File: config.mk
export PLATFORM = ihp-sg13g2
export DESIGN_NAME = prio_scan_encoder
export DESIGN_NICKNAME = d
export VERILOG_FILES = /design/src/rtl/prio_scan_pkg.sv /design/src/rtl/prio_enc.sv /design/src/rtl/prio_scan_encoder.sv
export SDC_FILE = /design/constraint.sdc
export NUM_CORES = 1
export LEC_CHECK = 0
export BUFFER_PORTS_ARGS = -buffer_cell sg13g2_buf_2
export CORE_MARGIN = 20
export CORE_UTILIZATION = 25
export DETAILED_ROUTE_END_ITERATION = 7
export PLACE_DENSITY = 0.41
export SLEW_MARGIN = 0
export SYNTH_ARGS = -nofsm -noshare
export SYNTH_HDL_FRONTEND = slang
export SYNTH_SLANG_ARGS = --single-unit
export TNS_END_PERCENT = 50
File: constraint.sdc
create_clock -name clk -period 2 [get_ports clk]
set_input_delay 0.2 -clock clk [delete_from_list [all_inputs] [get_ports clk]]
set_output_delay 0.2 -clock clk [all_outputs]
set_load 0.01 [all_outputs]
File: src/rtl/prio_scan_pkg.sv
// Shared types and helpers for the priority scan encoder.
package prio_scan_pkg;

  localparam int MAX_WIDTH = 64;

  typedef enum logic [0:0] {
    IDLE = 1'b0,
    SCAN = 1'b1
  } state_t;

  // True when at most one bit of vec is set (clearing the lowest set bit leaves zero).
  function automatic logic onehot_or_zero(input logic [MAX_WIDTH-1:0] vec);
    return ((vec & (vec - 64'd1)) == 64'd0);
  endfunction

endpackage

File: src/rtl/prio_enc.sv
// Combinational priority encoder: lowest or highest set index of vec, plus a nonzero flag.
module prio_enc #(
  parameter int WIDTH     = 8,
  parameter bit MSB_FIRST = 1'b0,
  localparam int IDXW     = $clog2(WIDTH)
) (
  input  logic [WIDTH-1:0] vec,
  output logic [IDXW-1:0]  idx,
  output logic             any
);

  // Ascending scan: first hit wins for LSB-first, last hit wins for MSB-first.
  always_comb begin
    idx = '0;
    any = 1'b0;
    for (int i = 0; i < WIDTH; i++) begin
      idx = (vec[i] && (MSB_FIRST || !any)) ? IDXW'(i) : idx;
      any = any | vec[i];
    end
  end

endmodule

File: src/rtl/prio_scan_encoder.sv
// Accepts a request vector and streams the index of each set bit, one per handshake, in priority order.
module prio_scan_encoder
  import prio_scan_pkg::*;
#(
  parameter int WIDTH     = 8,
  parameter bit MSB_FIRST = 1'b0,
  localparam int IDXW     = $clog2(WIDTH)
) (
  input  logic             clk,
  input  logic             rst_n,
  input  logic             flush,
  input  logic             in_valid,
  output logic             in_ready,
  input  logic [WIDTH-1:0] in_vec,
  output logic             out_valid,
  input  logic             out_ready,
  output logic [IDXW-1:0]  out_idx,
  output logic             out_last,
  output logic             none,
  output logic             busy
);

  state_t           state_r, next_state_s;
  logic [WIDTH-1:0] pending_r, next_pending_s;
  logic             none_r, next_none_s;
  logic [IDXW-1:0]  enc_idx_s;
  logic             enc_any_s;
  logic [WIDTH-1:0] clr_mask_s;
  logic             out_valid_s, out_last_s, in_ready_s;
  logic             in_hs_s, out_hs_s, in_nonzero_s;

  prio_enc #(
    .WIDTH     (WIDTH),
    .MSB_FIRST (MSB_FIRST)
  ) u_enc (
    .vec (pending_r),
    .idx (enc_idx_s),
    .any (enc_any_s)
  );

  assign out_valid_s  = (state_r == SCAN);
  assign out_last_s   = out_valid_s & enc_any_s & onehot_or_zero(MAX_WIDTH'(pending_r));
  assign out_hs_s     = out_valid_s & out_ready;
  assign in_ready_s   = (state_r == IDLE) | (out_hs_s & out_last_s);
  assign in_hs_s      = in_valid & in_ready_s;
  assign in_nonzero_s = (in_vec != '0);

  // One-hot mask of the bit being retired on this beat.
  always_comb begin
    clr_mask_s = '0;
    for (int i = 0; i < WIDTH; i++) begin
      clr_mask_s[i] = (enc_idx_s == IDXW'(i));
    end
  end

  // Next-state, pending and none-pulse logic; flush overrides every handshake.
  always_comb begin
    next_state_s   = state_r;
    next_pending_s = pending_r;
    next_none_s    = 1'b0;
    if (flush) begin
      next_state_s   = IDLE;
      next_pending_s = '0;
    end else begin
      case (state_r)
        IDLE: begin
          if (in_hs_s && in_nonzero_s) begin
            next_state_s   = SCAN;
            next_pending_s = in_vec;
          end else if (in_hs_s) begin
            next_none_s = 1'b1;
          end else begin
            next_state_s = IDLE;
          end
        end
        SCAN: begin
          if (out_hs_s && out_last_s) begin
            next_state_s   = IDLE;
            next_pending_s = '0;
            if (in_hs_s && in_nonzero_s) begin
              next_state_s   = SCAN;
              next_pending_s = in_vec;
            end else if (in_hs_s) begin
              next_none_s = 1'b1;
            end else begin
              next_state_s = IDLE;
            end
          end else if (out_hs_s) begin
            next_pending_s = pending_r & ~clr_mask_s;
          end else begin
            next_state_s = SCAN;
          end
        end
        default: begin
          next_state_s   = IDLE;
          next_pending_s = '0;
        end
      endcase
    end
  end

  // State, pending vector and zero-vector pulse registers.
  always_ff @(posedge clk or negedge rst_n) begin
    if (!rst_n) begin
      state_r   <= IDLE;
      pending_r <= '0;
      none_r    <= 1'b0;
    end else begin
      state_r   <= next_state_s;
      pending_r <= next_pending_s;
      none_r    <= next_none_s;
    end
  end

  assign in_ready  = in_ready_s;
  assign out_valid = out_valid_s;
  assign out_idx   = out_valid_s ? enc_idx_s : '0;
  assign out_last  = out_last_s;
  assign none      = none_r;
  assign busy      = out_valid_s;

endmodule

==> metrics, run 1 <==
CTS Buf Count=3; Worst path slowest cell=or4_2; pwr/cell area=372 nW/um2; largest net degree at the start of global routing=9; Final Power=0.621 mW; Initial Utilization=0.263; final hold vios=0; die width=115 um; CTS Sinks=10; leading cell type in the layout, fill and taps excluded=buf_2; Lkg Pwr=232 nW; vias in the first global route=884; Slew Limit Fails=0; syn_nets=124; Die Span Y=115 um; Worst Path Arrival=1.38 ns; Worst EP required=1.80 ns; post-route cell area=~1700 um2; vias per cell=6.25; drt drc=0; register area share after synthesis=0.347; Detailed Route WL=roughly 3.6 mm; critical path's largest stage delay=~0.3 ns; final non-filler cell total=roughly 140; maximum fanout along the worst path=7; Mapped Cells=111; synthesized area per cell=approximately 13 um2; Ys Warns=1; total global-route track usage=0.0392; Layout Nets=153; Core Area=~5400 um2; Fin Setup TNS=0 ns; post-CTS setup repair buffer count=0; Worst Hold Margin=0.211 ns; slew of the pin with the lowest slew margin=0.342 ns; CTS root buf=buf_4; WL/cell=26.2 um; worst reg2reg path endpoint=pending_r[6]$_DFFE_PN0P_; post-synthesis register bit count=10; fin crit period=~1.6 ns; Die ar.=13300 um2; Layout area overhead=18.0%; R2R depth=6; CTS tree=done; fmax=0.634 GHz; largest family of logic cells by synthesized area=simple AND/OR/NAND/NOR gates; Worst VDD drop=5200 uV; IO buf count=20; initial antenna violation count=0; Placed Area=about 1600 um2; Top-Level Pins=21; Yosys cell types=26; via count=862; Worst Slack Setup Final=between 0.4 and 0.5 ns; CP Cell Sequence=buf_1 -> or4_2 -> nor3_2 -> mux2_2 -> nand3_1 -> nand2_1 -> buf_2; cell total after placement=135; clock slew at reported path FFs=0.04 ns; cts repair resizes=0; post-layout util=0.310; RSZ-0062 raised after global routing=no; Simple-Gate Fraction of Synth Area=0.308; GPL Wtd Cong=roughly 0.52; first-pass GRT wire length=5.61 mm; most frequent cells in the layout=buf_2 (20), o21ai_1 (16), inv_1 (11), nand2_1 (11); DR pass1 iterations=4; startpoint types=register; initial drt markers=36; hold crit path type=in -> async; DP HPWL=2.92 mm; Clock Skews=0.00731 ns; Crit Path Category=reg -> out; reg2reg setup slack=a little under 0.5 ns; slew margin rel.=0.863; CTS Buffer Depth=2; max-fanout violation count=0; post-synthesis compound-gate area fraction=0.263; Max-Cap Viols=0; tapcell count=0; Rows=19; Post-DRT Antenna Nets=0; xor-xnor portion of the synthesized cell area=0.0103; post-synthesis cell area=1410 um2; H-tree depth=1; cts hold-fix bufs=0; antenna cell count=0; mux cell area share after synthesis=0.0141; fraction of layout cells with a size suffix above 1=0.203; total grt overflow=0; FF-to-FF Start=pending_r[1]$_DFFE_PN0P_; worst skew pair latency=about 0.17 ns; status=complete, no violations; crit end category=primary output; # setup viols final=0; pre-CTS setup slack=0.474 ns; Final period util=0.789
## power breakdown
group          internal, mW  total [mW]  switching [mW]
clock network        0.0551       0.101          0.0452
registers             0.303       0.328          0.0250
logic                0.0815       0.193           0.111
total                 0.439       0.621           0.182
## worst max-delay path, delay by kind of cell (launching register included)
family	cells	cell delay, ns
and+or+nand+nor	4	0.56
muxes	1	0.25
buffers and inverters	2	0.21
DFF	1	0.19
## area by class of cell
class                           instances  area, um2
Multi-Input combinational cell         87        842
Fill cell                             396       3710
Inverter                               11       59.9
Clock buffer                            3       43.5
Sequential cell                        10        490
Timing Repair Buffer                   27        232
## registers in the layout (all words and copies together) (netlist names)
register	count
none	1
pending_r	8
busy	1
## metal layers
layer / wire length [um] / GRT usage / share of wire
Metal5: 0 / 0 / 0
Metal4: 13 / 0 / 0.0036
Metal2: 1920 / 0.0959 / 0.53
Metal3: 1680 / 0.0646 / 0.46
## how the worst max path moves through the flow
stage / startpoint / endpoint / slack, ns
final: pending_r[1]$_DFFE_PN0P_ / in_ready / 0.42
after global routing: pending_r[1]$_DFFE_PN0P_ / in_ready / 0.32
after CTS: pending_r[1]$_DFFE_PN0P_ / in_ready / 0.41
after detailed placement: pending_r[1]$_DFFE_PN0P_ / pending_r[6]$_DFFE_PN0P_ / 0.47
after global placement: pending_r[1]$_DFFE_PN0P_ / pending_r[6]$_DFFE_PN0P_ / 0.45
after floorplan: pending_r[3]$_DFFE_PN0P_ / pending_r[2]$_DFFE_PN0P_ / 0.81
## cells by family (layout without fill, tap and decap cells)
group	after synthesis	after routing
AND/OR/NAND/NOR	48	48
AO/OA/AOI/OAI	37	37
flip-flops	10	10
XOR/XNOR	1	1
multiplexers	1	1
buffers and inverters	14	41
## cell usage after synthesis
cell type	instances	area, um2
nor3_2	1	16.3
nor2b_1	5	45.4
a21oi_2	1	14.5
inv_1	11	59.9
or2_2	1	10.9
dfrbpq_1	10	490
or4_1	1	14.5
nand2b_1	1	9.07
a21oi_1	9	81.6
o21ai_1	16	145
nand4_1	1	10.9
a22oi_1	7	75.9
nand3b_1	1	12.7
buf_1	3	21.8
nand2_1	11	79.8
or3_1	1	12.7
mux2_2	1	20.0
a21o_1	2	25.4
or4_2	1	16.3
nor3_1	1	9.07
a221oi_1	2	29.0
xor2_1	1	14.5
nand3_1	7	63.5
and2_1	2	18.1
nor4_1	4	43.5
nor2_1	10	72.6
Note: power is estimated with default switching activity, not from simulation.
==> run 2, diff against run 1 <==
--- a/config.mk
+++ b/config.mk
@@ -9,7 +9,7 @@
 export CORE_MARGIN = 20
 export CORE_UTILIZATION = 25
 export DETAILED_ROUTE_END_ITERATION = 7
-export PLACE_DENSITY = 0.41
+export PLACE_DENSITY = 0.42
 export SLEW_MARGIN = 0
 export SYNTH_ARGS = -nofsm -noshare
 export SYNTH_HDL_FRONTEND = slang
==> constraint.sdc (replaced) <==
create_clock -name clk -period 1.27 [get_ports clk]
set_input_delay 0.127 -clock clk [delete_from_list [all_inputs] [get_ports clk]]
set_output_delay 0.127 -clock clk [all_outputs]
set_load 0.01 [all_outputs]
==> run 2 against run 1 <==
Compared with the run above: via count up 14%; the run now ends with setup timing unresolved; final area rose by 19%; first-iteration DRC count shrank 17%; critical endpoint unchanged; global-route usage up 0.37 points; critical path depth down 1; sequential power grew 57%; core utilization grew 5.8 points; combinational power is 130% higher; register-to-register slack worse by 0.51 ns; die area stayed put; count of clock-buffer cells in the layout stayed put.
==> metrics, run 2 (synthesis gave the netlist of run 1 again) <==
status=finished with violations; violated checks=setup timing; fraction of layout cells with a size suffix above 1=0.294; maximum fanout along the worst path=6; Final period util=1.06; Logic pwr share=0.395; clock slew at reported path FFs=0.04 ns; Detailed Route WL=3.93 mm; critical path's largest stage delay=0.26 ns; Initial Utilization=0.263; Flop pwr share=0.464; cts hold-fix bufs=0; CTS root buf=buf_4; die width=115 um; slew margin rel.=0.904; Worst VDD drop=approximately 2200 uV; Worst path slowest cell=or4_2; Worst Path Buf+Inv=1; Fin Setup TNS=-0.204 ns; worst skew pair latency=between 0.15 and 0.2 ns; total global-route track usage=0.0429; Max-Cap Viols=0; Biggest register=pending_r; P_sw=0.325 mW; antenna cell count=0; Worst Setup SP=pending_r[0]$_DFFE_PN0P_; Slew Limit Fails=0; CTS Buffer Depth=2; IO buf count=20; largest net degree at the start of global routing=9; H-tree depth=1; # fillers=between 300 and 400; vias per cell=6.04; Rows=19; initial drt markers=30; Layout area overhead=39.9%; fmax=approximately 0.74 GHz; crit end category=primary output; P_int=0.787 mW; # setup viols final=9; CP delay by family, top=simple AND/OR/NAND/NOR gates; Crit Path Category=reg -> out; Worst EP required=approximately 1.1 ns; pwr/cell area=563 nW/um2; Core Area=~5400 um2; fin crit period=1.34 ns; CP Cell Sequence=or4_2 -> nor3_2 -> mux2_2 -> nand3_1 -> nand2_1 -> buf_2; CTS Sinks=10; drt drc=0; total grt overflow=0; Post-DRT Antenna Nets=0; initial antenna violation count=0; FF-to-FF Start=pending_r[0]$_DFFE_PN0P_; max-fanout violation count=0; switching share of power=0.292; tapcell count=0; first-pass GRT wire length=approximately 6.2 mm; Clock Skews=0.00825 ns; Lkg Pwr=around 220 nW; Clock Power Share=0.141; DR pass1 iterations=4; Worst Slack Setup Final=-0.0745 ns; Worst Path Arrival=1.22 ns; Top-Level Pins=21; GPL Wtd Cong=0.516; WL/cell=24.1 um; CTS Buf Count=3; via count=985; final hold vios=0; vias in the first global route=1020; max FFs per register=8; Die ar.=13300 um2; hold crit path type=in -> async; slew of the pin with the lowest slew margin=0.241 ns; CTS tree=done; most frequent cells in the layout=buf_2 (23), buf_1 (23), o21ai_1 (16); startpoint types=register; Layout Nets=178; RSZ-0062 raised after global routing=yes; DP HPWL=3.10 mm; Die Span Y=115 um; Worst Hold Margin=0.142 ns
[run 2: final timing paths]
kind	endpoint	slack (ns)	cells after the start
worst max register to register	pending_r[5]$_DFFE_PN0P_	-0.02	7
worst max-delay path	in_ready	-0.07	6
min in group clk	pending_r[0]$_DFFE_PN0P_	0.15	3
worst min register to register	pending_r[7]$_DFFE_PN0P_	0.41	2
max in group asynchronous	pending_r[7]$_DFFE_PN0P_	0.83	2
worst min-delay path	pending_r[4]$_DFFE_PN0P_	0.14	1
[run 2: layout make-up]
| class | instances | area (um2) | area share |
|---|---|---|---|
| flip-flops and latches | 10 | 497 | 0.251 |
| multi-input cells | 87 | 876 | 0.443 |
| repair buffers | 52 | 499 | 0.252 |
| clock buffers | 3 | 43.5 | 0.0220 |
| inverters | 11 | 61.7 | 0.0312 |
[run 2: layer usage]
layer,wire (um),track usage
Metal3,1740,0.0688
Metal2,2140,0.107
Metal5,0,0
Metal4,48,0
[run 2: power groups by stage]
stage | combinational, mW | sequential, mW | clock, mW
after floorplan | 0.201 | 0.512 | 0
after global placement | 0.342 | 0.515 | 0
after detailed placement | 0.338 | 0.514 | 0
after CTS | 0.391 | 0.513 | 0.161
after global routing | 0.485 | 0.520 | 0.174
final | 0.439 | 0.516 | 0.157
[run 2: worst register-to-register path: stages, from the launching register on]
cell	delay, ns
dfrbpq_2	0.22
or4_2	0.26
nor3_2	0.11
mux2_2	0.17
buf_1	0.09
nand4_1	0.10
buf_4	0.12
o21ai_1	0.09
[run 2: stage by stage]
stage | setup WS, ns | area [um2] | std cells | power, mW | util
2_1_floorplan | 0.0785 | 1410 | 111 | 0.713 | -
3_3_place_gp | 0.000614 | 1740 | 147 | 0.857 | 0.323
3_5_place_dp | -0.0683 | 1740 | 147 | 0.852 | 0.323
4_1_cts | -0.0345 | 1900 | 161 | 1.06 | 0.354
5_1_grt | -0.158 | 1980 | 163 | 1.18 | 0.368
6_report | -0.0745 | 1980 | 163 | 1.11 | 0.368
[run 2: timing repair]
action                     4_1_cts  5_1_grt
pin swaps                        3        5
gates cloned                     0        0
gates resized for setup          9        9
setup buffers                   11        4
hold endpoints to repair         0        0
setup endpoints to repair        8       11
==> run 3, diff against run 2 <==
--- a/config.mk
+++ b/config.mk
@@ -10,6 +10,7 @@
 export CORE_UTILIZATION = 25
 export DETAILED_ROUTE_END_ITERATION = 7
 export PLACE_DENSITY = 0.42
+export REMOVE_ABC_BUFFERS = 1
 export SLEW_MARGIN = 0
 export SYNTH_ARGS = -nofsm -noshare
 export SYNTH_HDL_FRONTEND = slang
==> constraint.sdc (replaced) <==
create_clock -name clk -period 1.27 [get_ports clk]
set_input_delay 0.0635 -clock clk [delete_from_list [all_inputs] [get_ports clk]]
set_output_delay 0.0635 -clock clk [all_outputs]
set_load 0.01 [all_outputs]
==> run 3 against run 2 <==
Compared with the run above: the run now ends clean; count of clock-buffer cells in the layout is the same; die area is the same; register-to-register slack gained 0.08 ns; clock power shrank 6%; core utilization shrank 2.2 points; clock skew shrank 0.0080 ns; flip-flop and latch count is the same; final cell count shrank 5.5%; power shrank 6.1%; fmax grew 6.3%; non-clock buffer count shrank 9; final area shrank 6.0%; highest routed layer unchanged.
==> metrics, run 3 (synthesis gave the netlist of run 1 again) <==
status=complete, no violations; cts hold-fix bufs=0; hold crit path type=in -> async; Layout area overhead=31.6%; Initial Utilization=0.263; IO buf count=20; most frequent cells in the layout=buf_2 (21), buf_1 (18), o21ai_1 (16); RSZ-0062 raised after global routing=yes; CTS tree=done; via count=~940; Metal3 Wirelength=~1.9 mm; crit end category=primary output; FF-to-FF Start=pending_r[1]$_DFFE_PN0P_; drt drc=0; Worst Slack Setup Final=0.00502 ns; CTS Buffer Depth=2; total grt overflow=0; Detailed Route WL=3.78 mm; largest net degree at the start of global routing=9; DP HPWL=around 3 mm; H-tree depth=1; Worst Path Arrival=~1.2 ns; # fillers=roughly 380; Fin Setup TNS=0 ns; CTS root buf=buf_4; pwr/cell area=562 nW/um2; vias per cell=6.10; FF/Latch Area=just under 500 um2; # setup viols final=0; initial antenna violation count=0; Crit Path Category=reg -> out; slew margin rel.=0.914; Worst Hold Margin=0.0732 ns; Slew Limit Fails=0; Clock Skews=~0.00022 ns; R2R depth=7; reg2reg setup slack=0.06 ns; Die Span Y=between 100 and 150 um; initial drt markers=58; tapcell count=0; CTS Sinks=10; DRT Metal2 WL=1.79 mm; worst reg2reg path endpoint=pending_r[0]$_DFFE_PN0P_; Final period util=0.996; total global-route track usage=0.0418; clock slew at reported path FFs=0.04 ns; Lkg Pwr=225 nW; Post-DRT Antenna Nets=0; Worst EP required=1.21 ns; post-route cell area=1860 um2; Layout Nets=169; pre-CTS setup slack=0.0251 ns; maximum fanout along the worst path=6; slew of the pin with the lowest slew margin=roughly 0.22 ns; worst skew pair latency=0.16 ns; leading cell type in the layout, fill and taps excluded=buf_2; Top-Level Pins=21; vias in the first global route=between 900 and 1000; Worst VDD drop=3680 uV; max-fanout violation count=0; Biggest register=pending_r; Rows=19; wire length on Metal4=between 80 and 90 um; first-pass GRT wire length=5.91 mm; footprint of the multi-input gates=864 um2; max FFs per register=8; die width=115 um; WL/cell=24.5 um; antenna cell count=0; startpoint types=register; CTS Buf Count=3; Die ar.=roughly 13000 um2; DR pass1 iterations=4; fin crit period=1.26 ns; GPL Wtd Cong=~0.51; fmax=0.791 GHz; fraction of layout cells with a size suffix above 1=0.260; post-layout util=0.346; Core Area=5380 um2; Max-Cap Viols=0; Placed Area=between 1500 and 2000 um2; final hold vios=0
==> run 3: critical path, stage by stage (launching register included) <==
cell	delay [ns]
dfrbpq_2	0.19
buf_8	0.08
or4_1	0.18
a21o_1	0.11
o21ai_1	0.07
buf_2	0.14
nand3_1	0.11
nand2_1	0.06
buf_2	0.09
==> run 3: what timing repair did <==
item | 4_1_cts | 5_1_grt
pin swaps | 2 | 2
gates resized for setup | 7 | 4
setup buffers | 2 | 4
gates cloned | 0 | 0
endpoints found under the setup margin | 2 | 9
==> run 3: cell type report <==
cell class | count | share of cell area
clock buffers | 3 | 0.0234
inverters | 11 | 0.0322
multi-input cells | 87 | 0.464
flip-flops and latches | 10 | 0.266
repair buffers | 43 | 0.214
==> run 3: how the worst max path moves through the flow <==
stage | slack (ns) | startpoint | cells past startpoint | endpoint
3_5_place_dp | 0.03 | pending_r[1]$_DFFE_PN0P_ | 7 | pending_r[0]$_DFFE_PN0P_
3_3_place_gp | 0.03 | pending_r[1]$_DFFE_PN0P_ | 7 | pending_r[0]$_DFFE_PN0P_
4_1_cts | 0.004 | pending_r[1]$_DFFE_PN0P_ | 8 | in_ready
5_1_grt | -0.08 | pending_r[1]$_DFFE_PN0P_ | 8 | in_ready
2_1_floorplan | 0.08 | pending_r[3]$_DFFE_PN0P_ | 5 | pending_r[2]$_DFFE_PN0P_
6_report | 0.005 | pending_r[1]$_DFFE_PN0P_ | 8 | in_ready
==> run 3: routing by layer <==
metal	vias up	share of wire	GRT usage
Metal1	494	-	-
Metal2	430	0.47	0.0981
Metal3	15	0.50	0.0719
Metal4	0	0.021	0
Metal5	-	0	0
==> run 3: stage by stage <==
stage	instances	total power, mW
final	154	1.04
after global routing	154	1.10
after CTS	150	1.02
after detailed placement	145	0.852
after global placement	145	0.856
after floorplan	108	0.709
==> run 3: power breakdown <==
group          total, mW  internal (mW)  switching (mW)
sequential         0.510          0.480          0.0298
clock              0.147         0.0864          0.0607
combinational      0.387          0.177           0.210
